==> config.mk <==
export PLATFORM = asap7
export DESIGN_NAME = display_bcd_converter_flat
export DESIGN_NICKNAME = d
export VERILOG_FILES = /design/src/rtl/display_bcd_converter_pkg.sv /design/src/rtl/display_bcd_converter_if.sv /design/src/rtl/display_bcd_converter_add3.sv /design/src/rtl/display_bcd_converter.sv /design/src/flat_wrapper.sv
export SDC_FILE = /design/constraint.sdc
export NUM_CORES = 1
export LEC_CHECK = 0
export BUFFER_PORTS_ARGS = -buffer_cell BUFx3_ASAP7_75t_R
export CAP_MARGIN = 20
export CORE_ASPECT_RATIO = 1.75
export CORE_MARGIN = 1.2
export CORE_UTILIZATION = 35
export CORNER = BC
export CTS_BUF_LIST = BUFx8_ASAP7_75t_R
export CTS_CLUSTER_DIAMETER = 20
export CTS_CLUSTER_SIZE = 8
export DETAILED_ROUTE_END_ITERATION = 12
export GPL_TIMING_DRIVEN = 0
export PLACE_DENSITY = 0.54
export SYNTH_ARGS = -nofsm -noshare
export SYNTH_HDL_FRONTEND = slang
export SYNTH_SLANG_ARGS = --single-unit
==> constraint.sdc <==
# times in ps, capacitances in fF
create_clock -name clk -period 245 [get_ports clk]
set_clock_uncertainty 20 [all_clocks]
set_input_delay 0 -clock clk [delete_from_list [all_inputs] [get_ports clk]]
set_output_delay 0 -clock clk [all_outputs]
set_load 0.5 [all_outputs]
==> src/rtl/display_bcd_converter_pkg.sv <==
// Shared constants and state encoding for the 14-bit binary to 4-digit BCD converter.
package display_bcd_converter_pkg;
  localparam int VALUE_W     = 14;
  localparam int DIGITS      = 4;
  localparam int BCD_W       = 4 * DIGITS;
  localparam int MAX_DISPLAY = 9999;
  localparam int N_ITER      = 14;
  localparam int CNT_W       = 4;

  typedef enum logic [1:0] {
    IDLE  = 2'd0,
    SHIFT = 2'd1,
    DONE  = 2'd2
  } state_t;
endpackage

==> src/rtl/display_bcd_converter_if.sv <==
// Request/result bundle between a display controller (master) and the converter (slave).
interface display_bcd_converter_if;
  import display_bcd_converter_pkg::*;

  logic               start;
  logic [VALUE_W-1:0] value;
  logic               busy;
  logic               done;
  logic               ovf;
  logic [3:0]         data1;
  logic [3:0]         data2;
  logic [3:0]         data3;
  logic [3:0]         data4;

  modport master (
    output start, value,
    input  busy, done, ovf, data1, data2, data3, data4
  );

  modport slave (
    input  start, value,
    output busy, done, ovf, data1, data2, data3, data4
  );
endinterface

==> src/rtl/display_bcd_converter_add3.sv <==
// Double-dabble nibble correction: add 3 to any BCD nibble of 5 or more before the shift.
module bcd_add3 (
  input  logic [3:0] nibble,
  output logic [3:0] corrected
);
  // nibble correction
  always_comb begin
    if (nibble >= 4'd5) begin
      corrected = nibble + 4'd3;
    end else begin
      corrected = nibble;
    end
  end
endmodule

==> src/rtl/display_bcd_converter.sv <==
// Sequential double-dabble converter: one bit per cycle, results above 9999 saturate to 9999 with ovf.
module display_bcd_converter
  import display_bcd_converter_pkg::*;
(
  input logic                    clk,
  input logic                    rst,
  display_bcd_converter_if.slave bus
);
  state_t             state_r, state_nxt_s;
  logic [VALUE_W-1:0] bin_r;
  logic [BCD_W-1:0]   scratch_r;
  logic [BCD_W-1:0]   corr_s;
  logic [BCD_W-1:0]   data_r;
  logic [CNT_W-1:0]   cnt_r;
  logic               ovf_pend_r;
  logic               busy_r, done_r, ovf_r;
  logic               load_s, shift_s, commit_s, busy_nxt_s;

  generate
    for (genvar i = 0; i < DIGITS; i++) begin : g_add3
      bcd_add3 u_add3 (
        .nibble    (scratch_r[4*i +: 4]),
        .corrected (corr_s[4*i +: 4])
      );
    end
  endgenerate

  // state register
  always_ff @(posedge clk) begin
    if (rst) begin
      state_r <= IDLE;
    end else begin
      state_r <= state_nxt_s;
    end
  end

  // next-state logic; start is only looked at in IDLE, so requests while busy are dropped
  always_comb begin
    state_nxt_s = state_r;
    case (state_r)
      IDLE:    if (bus.start) state_nxt_s = SHIFT; else state_nxt_s = IDLE;
      SHIFT:   if (cnt_r == {CNT_W{1'b0}}) state_nxt_s = DONE; else state_nxt_s = SHIFT;
      DONE:    state_nxt_s = IDLE;
      default: state_nxt_s = IDLE;
    endcase
  end

  // per-state datapath controls
  always_comb begin
    load_s     = 1'b0;
    shift_s    = 1'b0;
    commit_s   = 1'b0;
    busy_nxt_s = (state_nxt_s != IDLE);
    case (state_r)
      IDLE:    load_s   = bus.start;
      SHIFT:   shift_s  = 1'b1;
      DONE:    commit_s = 1'b1;
      default: load_s   = 1'b0;
    endcase
  end

  // conversion datapath: capture, then shift {scratch, binary} left once per cycle
  always_ff @(posedge clk) begin
    if (rst) begin
      bin_r      <= {VALUE_W{1'b0}};
      scratch_r  <= {BCD_W{1'b0}};
      cnt_r      <= {CNT_W{1'b0}};
      ovf_pend_r <= 1'b0;
    end else if (load_s) begin
      bin_r      <= bus.value;
      scratch_r  <= {BCD_W{1'b0}};
      cnt_r      <= CNT_W'(N_ITER - 1);
      ovf_pend_r <= (bus.value > VALUE_W'(MAX_DISPLAY));
    end else if (shift_s) begin
      scratch_r <= {corr_s[BCD_W-2:0], bin_r[VALUE_W-1]};
      bin_r     <= {bin_r[VALUE_W-2:0], 1'b0};
      if (cnt_r != {CNT_W{1'b0}}) begin
        cnt_r <= cnt_r - {{(CNT_W-1){1'b0}}, 1'b1};
      end else begin
        cnt_r <= {CNT_W{1'b0}};
      end
    end else begin
      bin_r <= bin_r;
    end
  end

  // result registers only move on the commit edge, so partial digits never reach the display
  always_ff @(posedge clk) begin
    if (rst) begin
      busy_r <= 1'b0;
      done_r <= 1'b0;
      ovf_r  <= 1'b0;
      data_r <= {BCD_W{1'b0}};
    end else begin
      busy_r <= busy_nxt_s;
      done_r <= commit_s;
      if (commit_s) begin
        ovf_r  <= ovf_pend_r;
        data_r <= ovf_pend_r ? 16'h9999 : scratch_r;
      end else begin
        ovf_r  <= ovf_r;
        data_r <= data_r;
      end
    end
  end

  assign bus.busy  = busy_r;
  assign bus.done  = done_r;
  assign bus.ovf   = ovf_r;
  assign bus.data1 = data_r[15:12];
  assign bus.data2 = data_r[11:8];
  assign bus.data3 = data_r[7:4];
  assign bus.data4 = data_r[3:0];
endmodule

==> src/flat_wrapper.sv <==
// flat-port wrapper written by rule: the top's interface ports become plain ports
module display_bcd_converter_flat import display_bcd_converter_pkg::*;
  (clk, rst, bus_start, bus_value, bus_busy, bus_done, bus_ovf, bus_data1, bus_data2, bus_data3, bus_data4);
  display_bcd_converter_if bus_i ();
  input logic clk;
  input logic rst;
  input wire logic [$bits(bus_i.start)-1:0] bus_start;
  input wire logic [$bits(bus_i.value)-1:0] bus_value;
  output wire logic [$bits(bus_i.busy)-1:0] bus_busy;
  output wire logic [$bits(bus_i.done)-1:0] bus_done;
  output wire logic [$bits(bus_i.ovf)-1:0] bus_ovf;
  output wire logic [$bits(bus_i.data1)-1:0] bus_data1;
  output wire logic [$bits(bus_i.data2)-1:0] bus_data2;
  output wire logic [$bits(bus_i.data3)-1:0] bus_data3;
  output wire logic [$bits(bus_i.data4)-1:0] bus_data4;
  assign bus_i.start = bus_start;
  assign bus_i.value = bus_value;
  assign bus_busy = bus_i.busy;
  assign bus_done = bus_i.done;
  assign bus_ovf = bus_i.ovf;
  assign bus_data1 = bus_i.data1;
  assign bus_data2 = bus_i.data2;
  assign bus_data3 = bus_i.data3;
  assign bus_data4 = bus_i.data4;
  display_bcd_converter u_core (.clk(clk), .rst(rst), .bus(bus_i));
endmodule
Word-level counts from Yosys, hierarchy flattened. Cells that the tools add are included.

Add/subtract/negate cells: 5. $lt $le $gt $ge: 5. Equal/unequal tests: 2. Muxes and demuxes: 16. Reductions and logical operators: 6.

Operator list (count): $mux 14 (2); $mux 4 (6); $ge 4x3->1 const B (4); $mux 16 (1); $gt 14x14->1 const B (1); $add 4x2->4 const B (3); $logic_not 4->1 (1); $mux 1 (4); $pmux 2 s2 (1); $reduce_bool 2->1 (2); $reduce_bool 4->1 (1); $sub 4x1->4 const B (1); $add 3x2->3 const B (1); $mux 3 (1); $eq 2x1->1 const B (1); $eq 2x2->1 const B (1); $logic_not 2->1 (1); $mux 2 (1); $reduce_or 2->1 (1).

Bits in registers: 56. Output and inout bits: 19. Logic and storage cells: 44.

Depth between registers and ports, before layout. Gate-level depths: netlist of the first run.

Depth after elaboration: 4. Depth in mapped cells: 5. Depth with buffers taken out: 4.

Modules after synthesis. From an unflattened synthesis of the first run, not the netlist that was laid out.

Cells, all modules: 304. Area, all modules: 40.737 um2.

Modules (own cells, without submodules): display_bcd_converter (instances 1, cells an instance 252, area each 35.604 um2, sequential area each 16.330 um2); bcd_add3 (instances 4, cells an instance 13, area each 1.283 um2, sequential area each 0.000 um2).

Worst setup path after synthesis of the first run. No wires, ideal clock.

Path kind: flip-flop to flip-flop. From: register u_core.state_r[0]. To: register u_core.data_r[14]. Library setup time: 13.8 ps. Arrival time: 136.5 ps. Path slack: 74.6 ps. Stages on the path, launching flop included: 6. Buffers on the path: 2. Period minus slack after synthesis: 170.4 ps. Cells stage by stage: DFFHQNx1 -> INVx2 -> BUFx6f -> OR4x1 -> BUFx3 -> OAI22x1.

Word-level cells in the longest chain between the ends: 2.

RTL lines: from (decl) (line display_bcd_converter.sv:9) `state_t state_r, state_nxt_s;`; from (signal assigned) (line display_bcd_converter.sv:33) `state_r <= state_nxt_s;`; $eq 2x2->1 (line display_bcd_converter.sv:54) `case (state_r)`; $mux 1 (line display_bcd_converter.sv:54); to (signal assigned) (line display_bcd_converter.sv:93) `data_r <= {BCD_W{1'b0}};`; to (signal assigned) (line display_bcd_converter.sv:99) `data_r <= ovf_pend_r ? 16'h9999 : scratch_r;`; to (signal assigned) (line display_bcd_converter.sv:102) `data_r <= data_r;`; to (decl) (line display_bcd_converter.sv:13) `logic [BCD_W-1:0] data_r;`.

Every way passes these cells. A chain may end at the register's enable or synchronous reset.

Final worst setup path of the first run.
From: register u_core.state_r[0]. To: register u_core.bin_r[10].

Word-level cells in the longest chain between the ends: 3. Elaborated cells between the ends (all ways): 6.

RTL lines: $eq 2x1->1 or $logic_not 2->1 (tied branches) (line display_bcd_converter.sv:54); $mux 1 (line display_bcd_converter.sv:54); $reduce_bool 2->1 (no line) or $mux 14 (tied branches); to (signal assigned) (line display_bcd_converter.sv:65) `bin_r <= {VALUE_W{1'b0}};`; to (signal assigned) (line display_bcd_converter.sv:70) `bin_r <= bus.value;`; to (signal assigned) (line display_bcd_converter.sv:76) `bin_r <= {bin_r[VALUE_W-2:0], 1'b0};`; to (decl) (line display_bcd_converter.sv:10) `logic [VALUE_W-1:0] bin_r;`.

Several ways; a longest one is shown, not always the timed one.

==> impl_results.md, run 1 <==
* Status: finished, final reports clean
* Die width at 10.4 um
* Detailed placement HPWL at 585 um
* I/O Pins at 36
* CP Max Fanout at 10
* Area Overhead vs Synth at 29.8%
* Placed cell areas at 44.9 um^2
* Storage element area at 16.3 um^2
* Post-route antenna net violation count at 0
* Vias in the first global route at 2,968
* GPL Wtd Cong at 0.527
* Remaining DRCs at 0
* CTS Root Cell: BUFx8
* Initial core utilization at 35.9%
* Req. time, crit path at 257 ps
* Final Hold Fails at 0
* Worst Hold Class: in -> reg
* Share of async-settable or async-resettable flops after synthesis at 0%
* Multi-input combinational cell area at 18.7 um^2
* Longest Clk Path Bufs at 2
* Maxcap violations at 0
* Critical path class: reg -> reg
* Synth area leader: DFFHQNx1
* FF+latch count, synth at 56
* Sequential share of the synthesized area at 41.9%
* WL/cell at 1.66 um
* Die Area at 170 um^2
* Ant diodes at 0
* Pwr/cell area at 15,800 nW/um^2
* M4 wire length at 35 um
* Ys Warns at 1
* Peak VDD IR at 5.24 mV
* Routed vias/inst at 5.88
* TritonCTS Buffers at 5
* Htree depth at 2
* Setup TNS at 0 ps
* Startpoint class of the critical path: flip-flop
* XOR/XNOR share of the synthesized area at 1.23%
* Worst-Margin Slew at 47.6 ps
* Final Cell Area at 50.6 um^2
* Fin. max-slew vios at 0
* DRT iter0 DRCs at 53
* RSZ-0062 raised after global routing: no
* Complex-gate fraction of the synthesized area at 30.7%
* Critical path arrival at 214 ps
* Remaining global-route overflow at 0
* Syn_area_per_cell at 0.134 um^2
* Fmax at 4.94 GHz
* Drt first pass iters at 3
* I/O Buffers at 34
* Post-synth top area share at 41.9%
* Final WL at 815 um
* Count leader, synth: DFFHQNx1
* Total GRT Usage at 6.18%
* M2 WL at 276 um
* Worst hold slack at 1.27 ps
* Simple-Gate Fraction of Synth Area at 15.9%
* Period utilization at 82.5%
* Crit. End Element: flip-flop
* Layout Nets at 404
* Skew-Pair Late Insertion Delay at 39 ps
* Synth Net Count at 308
* DR top layer: M5
* Synth cell types at 31
* Rows at 51
* List of most frequent post-synthesis cells: 56 x DFFHQNx1, 45 x INVx1, 20 x AO21x1
* M3 WL at 472 um
* Final Critical Period at 202 ps
* Ys flop type: DFFHQNx1
* Slew HR at 85.1%
* First-pass GRT wire length at 1370 um
* Core Region at 109 um^2
* Leading cell types by total area after synthesis: DFFHQNx1 42%, AOI211x1 5.8%, INVx1 5.1%
* DR vias at 2,881
* Layout cell share with drive strength beyond 1 at 41.0%
* Mapped Cells at 291
* Largest net degree at the start of global routing at 21
* Clock Sink Count at 56
* Die height at 16.4 um
* CTS tree: built
* # Post-CTS Setup Buffers at 0
* Fillers at 563
* Final setup violation count at 0
* Leakage at 29.6 nW
* Mapped Area at 39.0 um^2
* Adder-cell share of the synthesized area at 0%
* Main combinational cell family by area after synthesis: compound AO/OA/AOI/OAI gates
* Clock transition at path regs at 17 ps
-- final timing paths --
check,slack [ps],depth (start not counted),endpoint,startpoint
max,43,7,u_core.bin_r[10],u_core.state_r[0]
min,1,6,u_core.bin_r[4],bus_value[4]
max reg2reg,43,7,u_core.bin_r[10],u_core.state_r[0]
min reg2reg,16,1,u_core.data_r[10],u_core.data_r[10]
-- layout make-up --
cell class | count | share of cell area, %
sequential | 56 | 32.3
buffer | 21 | 3.86
inverter | 46 | 4.01
multi-input combinational | 168 | 36.9
clock buffer | 5 | 1.73
tap | 102 | 5.88
clock inverter | 3 | 1.56
timing repair buffer | 89 | 13.8
-- timing repair --
| item | in CTS | in global routing |
|---|---|---|
| endpoints found under the hold margin | 54 | 0 |
| hold buffers | 55 | 0 |
| resized for setup | 0 | 0 |
| setup endpoints to repair | 0 | 0 |
-- through the flow --
step	total power [mW]	worst slack (ps)	instances	utilization [%]
floorplan	0.515	74.6	291	-
global placement	0.546	61.0	427	41.4
detailed placement	0.546	62.1	427	41.4
CTS	0.807	47.0	490	46.6
global route	0.825	37.9	490	46.6
finish	0.801	42.8	490	46.6
-- registers in the layout (all words and copies together), names as in the netlist --
| register | cells |
|---|---|
| u_core.data_r | 16 |
| u_core.bus.busy | 1 |
| u_core.ovf_pend_r | 1 |
| u_core.bin_r | 14 |
| u_core.bus.ovf | 1 |
| u_core.bus.done | 1 |
| u_core.state_r | 2 |
| u_core.cnt_r | 4 |
| u_core.scratch_r | 16 |
-- layer usage --
layer / vias to the layer above / global-route usage, %
M1: 1205 / -
M2: 1546 / 11.1
M3: 101 / 15.1
M4: 29 / 1.38
M5: 0 / 1.97
M6: 0 / 0
M7: - / 0
-- cells by family (layout without fill, tap and decap cells) --
family	after synthesis	in the layout
buf+inv	67	164
xor+xnor	3	3
flops	56	56
simple gates	67	67
compound gates	98	98
-- worst max-delay path: stages, from the launching register on --
cell and delay, ps:
DFFHQNx1 55, INVx2 16, BUFx6f 18, BUFx3 20, AO22x1 20, BUFx2 13
AO32x1 17, BUFx2 14
-- layout by cell type (no fill, tap or decap), types with 3 or more instances in the layout --
| cell type | Yosys | routed |
|---|---|---|
| AND2x2 | 10 | 10 |
| AND3x1 | 12 | 12 |
| AO21x1 | 20 | 20 |
| AO22x1 | 13 | 13 |
| AO32x1 | 11 | 11 |
| AOI211x1 | 13 | 13 |
| AOI21x1 | 10 | 10 |
| BUFx2 | 12 | 67 |
| BUFx3 | 6 | 40 |
| BUFx8 | 0 | 5 |
| DFFHQNx1 | 56 | 56 |
| INVx1 | 45 | 45 |
| NAND2x1 | 16 | 16 |
| NOR2x1 | 3 | 3 |
| OA211x2 | 8 | 8 |
| OA21x2 | 10 | 10 |
| OAI22x1 | 8 | 8 |
| OR2x2 | 5 | 5 |
| OR3x1 | 10 | 10 |
| OR4x1 | 6 | 6 |
-- power breakdown --
| group | internal (mW) | switching [mW] |
|---|---|---|
| Clock | 0.106 | 0.136 |
| Sequential | 0.374 | 0.0145 |
| Combinational | 0.0868 | 0.0839 |
| Total | 0.567 | 0.234 |
No activity file was read; power rests on OpenSTA's default activity.
==> run 2: changes to the inputs <==
--- a/config.mk
+++ b/config.mk
@@ -5,6 +5,7 @@
 export SDC_FILE = /design/constraint.sdc
 export NUM_CORES = 1
 export LEC_CHECK = 0
+export ABC_AREA = 1
 export BUFFER_PORTS_ARGS = -buffer_cell BUFx3_ASAP7_75t_R
 export CAP_MARGIN = 20
 export CORE_ASPECT_RATIO = 1.75
@@ -16,7 +17,7 @@
 export CTS_CLUSTER_SIZE = 8
 export DETAILED_ROUTE_END_ITERATION = 12
 export GPL_TIMING_DRIVEN = 0
-export PLACE_DENSITY = 0.54
+export PLACE_DENSITY = 0.56
 export SYNTH_ARGS = -nofsm -noshare
 export SYNTH_HDL_FRONTEND = slang
 export SYNTH_SLANG_ARGS = --single-unit
==> constraint.sdc (replaced) <==
# times in ps, capacitances in fF
create_clock -name clk -period 166 [get_ports clk]
set_clock_uncertainty 20 [all_clocks]
set_input_delay 0 -clock clk [delete_from_list [all_inputs] [get_ports clk]]
set_output_delay 0 -clock clk [all_outputs]
set_load 0.5 [all_outputs]
==> impl_results.md, run 2 <==
* Maxcap violations at 0
* Hold Crit Start: bus_value[0]
* FF+latch count, synth at 56
* Setup TNS at -46.2 ps
* WL/cell at 1.60 um
* Overall Power at 1.28 mW
* Remaining global-route overflow at 0
* Layout Nets at 481
* Remaining DRCs at 0
* Final Util at 48.1%
* Post-route antenna net violation count at 0
* CP Max Fanout at 10
* Clock transition at path regs at 16 ps
* Mapped Cells at 353
* List of most frequent post-synthesis cells: 60 x NAND2x1, 56 x DFFHQNx1, 51 x INVx1
* R2r startpoint: u_core.state_r[1]
* Syn_area_per_cell at 0.124 um^2
* Synth Net Count at 370
* Die Area at 187 um^2
* I/O Pins at 36
* Final Critical Period at 171 ps
* Fin. max-slew vios at 0
* Placed cell areas at 51.2 um^2
* Layout cell share with drive strength beyond 1 at 43.7%
* RSZ-0062 raised after global routing: yes
* Status: finished, violations left
* Slew HR at 78.9%
* Vias in the first global route at 3,101
* Skew-Pair Late Insertion Delay at 39 ps
* R2r worst-path depth at 5
* Count leader, synth: NAND2x1
* Routed vias/inst at 5.45
* DP Cell Count at 496
* Crit. End Element: flip-flop
* Fmax at 5.86 GHz
* Final setup violation count at 15
* Critical path arrival at 182 ps
* DR vias at 3,125
* Worst Hold Class: in -> reg
* Initial core utilization at 35.9%
* Area Overhead vs Synth at 34.0%
* Core Region at 122 um^2
* Ant diodes at 0
* Drt first pass iters at 2
* Htree depth at 2
* Total GRT Usage at 5.95%
* Req. time, crit path at 177 ps
* Pre-CTS setup slack at -16.8 ps
* CTS Root Cell: BUFx8
* Failing checks: setup timing
* Largest net degree at the start of global routing at 18
* Pwr/cell area at 21,900 nW/um^2
* Startpoint class of the critical path: flip-flop
* Longest Clk Path Bufs at 2
* Leakage at 38.3 nW
* CTS tree: built
* Setup ws final at -4.74 ps
* Final Cell Area at 58.7 um^2
* Most frequent cells in the layout: 67 x BUFx2, 55 x DFFHQNx1, 49 x INVx1, 48 x BUFx3, 37 x NAND2x1
* Share of async-settable or async-resettable flops after synthesis at 0%
* Detailed placement HPWL at 655 um
* GPL Wtd Cong at 0.545
* Die height at 17.2 um
* TritonCTS Buffers at 5
* DRT iter0 DRCs at 31
* Clock Sink Count at 56
* Ys Warns at 1
* Commonest non-fill, non-tap cell in the layout: BUFx2
* Final WL at 915 um
* Hold path endpoint: u_core.bin_r[0]
* FF-to-FF End: u_core.bin_r[8]
* Final Hold Fails at 0
* FF-to-FF setup slack at -5 ps
* Die width at 10.9 um
* Hold depth at 7
* Leading cell types by total area after synthesis: DFFHQNx1 37%, NAND2x1 12%, AOI21x1 7.4%
* Sequential share of the synthesized area at 37.2%
* I/O Buffers at 35
* Synth area leader: DFFHQNx1
* Largest registers: u_core.data_r (16), u_core.scratch_r (16), u_core.bin_r (14)
* Period utilization at 103%
* Mapped Area at 43.8 um^2
* Critical path class: reg -> reg
* Finished Layout Cells at 573
* Synth cell types at 26
* Peak VDD IR at 7.54 mV
* Worst hold slack at 0.512 ps
* Rows at 54
* Ys flop type: DFFHQNx1
* First-pass GRT wire length at 1470 um
* Post-synth top area share at 37.2%
* Worst-Margin Slew at 67.7 ps
## run 2: cell types whose count changed in the layout (fill, tap and decap cells not counted), moves of 8 or more
cell | previous run | this run
OA211x2 | 8 | 0
OAI21x1 | 2 | 25
AOI211x1 | 13 | 5
AOI21x1 | 10 | 28
NAND2x1 | 16 | 37
AO32x1 | 11 | 0
BUFx3 | 40 | 48
BUFx6f | 2 | 10
NAND2x2 | 1 | 26
NOR2x1 | 3 | 11
## run 2: where the power goes
group	switching [mW]	internal [mW]
logic	0.209	0.180
registers	0.0194	0.551
clock network	0.179	0.146
## run 2: worst max path at each step
stage / startpoint / slack (ps) / endpoint / cells after the start
4_1_cts: u_core.state_r[1] / -8 / u_core.bin_r[2] / 5
3_3_place_gp: u_core.state_r[1] / -18 / u_core.bin_r[2] / 5
3_5_place_dp: u_core.state_r[1] / -17 / u_core.bin_r[2] / 5
2_1_floorplan: u_core.state_r[1] / -3 / u_core.bin_r[2] / 5
6_report: u_core.state_r[1] / -5 / u_core.bin_r[8] / 5
5_1_grt: u_core.state_r[1] / -9 / u_core.bin_r[11] / 5
## run 2: area by class of cell
| cell class | instances | area [um^2] |
|---|---|---|
| fill | 658 | 63.3 |
| multi-input combinational | 220 | 24.5 |
| sequential | 56 | 16.3 |
| timing repair buffer | 104 | 8.63 |
| tap | 108 | 3.15 |
| buffer | 24 | 2.55 |
| inverter | 53 | 2.43 |
| clock buffer | 5 | 0.875 |
| clock inverter | 3 | 0.219 |
## run 2: what timing repair did
action | CTS | global route
setup buffers | 5 | 8
gates resized for setup | 3 | 30
hold buffers | 52 | 0
endpoints found under the setup margin | 42 | 44
pin swaps | 3 | 5
gates cloned | 0 | 4
hold endpoints to repair | 47 | 0
## run 2: critical path, cell delays in order, from the launching register on
cell,delay (ps)
DFFHQNx2,52
INVx3,15
AOI21x1,17
BUFx3,25
OR3x1,25
OAI21x1,7
## run 2: cell families (layout without fill, tap and decap cells)
| logic type | Yosys count | count (layout) | share of synthesized area [%] |
|---|---|---|---|
| and+or+nand+nor | 114 | 114 | 23.4 |
| xor gates and xnor gates | 4 | 4 | 1.46 |
| AOI/OAI and AO/OA | 102 | 102 | 27.5 |
| DFF | 56 | 56 | 37.2 |
| buffers and inverters | 77 | 189 | 10.4 |
## run 2: routing by layer
metal	wire [um]	global-route usage, %	up-vias	part of all wire [%]
M7	0	0	-	0
M5	16	1.44	0	1.7
M3	543	14.6	80	59
M2	316	10.6	1681	35
M6	0	0	0	0
M4	39	1.64	17	4.3
M1	-	-	1347	-
==> run 3: changes to the inputs <==
--- a/config.mk
+++ b/config.mk
@@ -13,11 +13,11 @@
 export CORE_UTILIZATION = 35
 export CORNER = BC
 export CTS_BUF_LIST = BUFx8_ASAP7_75t_R
-export CTS_CLUSTER_DIAMETER = 20
+export CTS_CLUSTER_DIAMETER = 8
 export CTS_CLUSTER_SIZE = 8
 export DETAILED_ROUTE_END_ITERATION = 12
 export GPL_TIMING_DRIVEN = 0
-export PLACE_DENSITY = 0.56
+export PLACE_DENSITY_LB_ADDON = 0.25
 export SYNTH_ARGS = -nofsm -noshare
 export SYNTH_HDL_FRONTEND = slang
 export SYNTH_SLANG_ARGS = --single-unit
==> impl_results.md, run 3 (synthesized netlist as in run 2, its figures left out) <==
* WL/cell at 1.55 um
* Setup ws final at -9.41 ps
* Startpoint class of the critical path: flip-flop
* M3 WL at 505 um
* RSZ-0062 raised after global routing: yes
* Rows at 54
* GPL Wtd Cong at 0.545
* Layout Nets at 478
* Largest net degree at the start of global routing at 19
* M2 WL at 322 um
* Finished Layout Cells at 570
* Worst hold slack at 1.92 ps
* Final Cell Area at 58.3 um^2
* M4 wire length at 37 um
* TritonCTS Buffers at 5
* Core Region at 122 um^2
* CP Max Fanout at 5
* FF-to-FF setup slack at -9 ps
* Drt first pass iters at 2
* Failing checks: setup timing
* Die Area at 187 um^2
* CP Cell Sequence: BUFx3, AND3x1, BUFx6f, NOR2x2, BUFx6f, NAND2x1, AOI21x1
* Cell with the most instances on the worst path: BUFx6f
* Peak VDD IR at 5.98 mV
* Longest Clk Path Bufs at 2
* Remaining DRCs at 0
* Total GRT Usage at 5.79%
* Vias in the first global route at 3,150
* Commonest non-fill, non-tap cell in the layout: BUFx2
* Final Critical Period at 175 ps
* Leakage at 37.7 nW
* Period utilization at 106%
* Fin. max-slew vios at 0
* Initial core utilization at 35.9%
* Final WL at 882 um
* Post-route antenna net violation count at 0
* DR vias at 3,137
* Die width at 10.9 um
* Layout cell share with drive strength beyond 1 at 42.0%
* Remaining global-route overflow at 0
* CTS Root Cell: BUFx8
* Pwr/cell area at 22,100 nW/um^2
* Critical path arrival at 188 ps
* Final Util at 47.8%
* Status: finished, violations left
* Ant diodes at 0
* Req. time, crit path at 178 ps
* Setup TNS at -150 ps
* Worst Hold Class: in -> reg
* Worst-Margin Slew at 67.0 ps
* I/O Pins at 36
* First-pass GRT wire length at 1440 um
* Die height at 17.2 um
* Clock Sink Count at 56
* Skew-Pair Late Insertion Delay at 39 ps
* Routed vias/inst at 5.50
* Clock transition at path regs at 16 ps
* DRT iter0 DRCs at 44
* Final Hold Fails at 0
* Fmax at 5.70 GHz
* Placed cell areas at 51.2 um^2
* CTS tree: built
* Worst path slowest cell: DFFHQNx2
* Sum of buffers and inverters on the critical path at 3
* Crit. End Element: flip-flop
* DP Cell Count at 496
* Detailed placement HPWL at 623 um
* Largest registers: u_core.data_r (16), u_core.scratch_r (16), u_core.bin_r (14)
* Maxcap violations at 0
* I/O Buffers at 35
* Slew HR at 79.1%
* CP top delay family: flip-flops
* Area Overhead vs Synth at 33.0%
* Final setup violation count at 33
* Htree depth at 2
* Critical path class: reg -> reg
* Critical Path Max Stage Delay at 52 ps
* Most frequent cells in the layout: 67 x BUFx2, 55 x DFFHQNx1, 50 x INVx1, 44 x BUFx3, 42 x NAND2x1
-- run 3: cell types whose count changed in the layout (fill, tap and decap cells not counted), sizes merged --
cell,delta
BUF,-3
-- run 3: layout make-up --
class,count,area (um^2)
tap,108,3.15
fill,622,63.7
clock inverter,3,0.277
clock buffer,5,0.875
inverter,53,2.42
sequential,56,16.3
buffer,24,2.73
timing repair buffer,101,8.31
multi-input combinational,220,24.2
-- run 3: path summary, 6_finish.rpt --
| path | depth (start not counted) | from | endpoint |
|---|---|---|---|
| max | 7 | u_core.state_r[1] | u_core.scratch_r[5] |
| min | 7 | bus_value[0] | u_core.bin_r[0] |
| max reg2reg | 7 | u_core.state_r[1] | u_core.scratch_r[5] |
| min reg2reg | 1 | u_core.data_r[1] | u_core.data_r[1] |
-- run 3: where the power goes --
group	internal, mW	total (mW)	switching, mW
clock	0.150	0.339	0.189
sequential	0.551	0.570	0.0194
combinational	0.178	0.381	0.203
-- run 3: worst min-delay path, stage by stage --
cell and delay [ps]:
BUFx2 11, BUFx2 12, BUFx2 12, BUFx3 11, BUFx2 13, AOI22x1 7, NOR2x1 6
-- run 3: what timing repair did --
action	in CTS	in global routing
resized for setup	9	12
hold endpoints to repair	52	0
hold buffers	52	0
cloned	1	2
setup endpoints to repair	42	40
setup buffers	8	3
pin swaps	6	8
-- run 3: through the flow --
stage | power, mW | setup WS, ps
after floorplan | 0.862 | -3.00
after global placement | 0.906 | -16.2
after detailed placement | 0.907 | -16.3
after CTS | 1.28 | -7.95
after global routing | 1.32 | -12.8
final | 1.29 | -9.41
-- run 3: metal layers --
| metal | vias up | track usage, % | share of wire (%) |
|---|---|---|---|
| M4 | 18 | 1.67 | 4.2 |
| M1 | 1341 | - | - |
| M6 | 0 | 0 | 0 |
| M3 | 69 | 13.8 | 57 |
| M7 | - | 0 | 0 |
| M5 | 0 | 1.37 | 1.9 |
| M2 | 1709 | 10.7 | 37 |
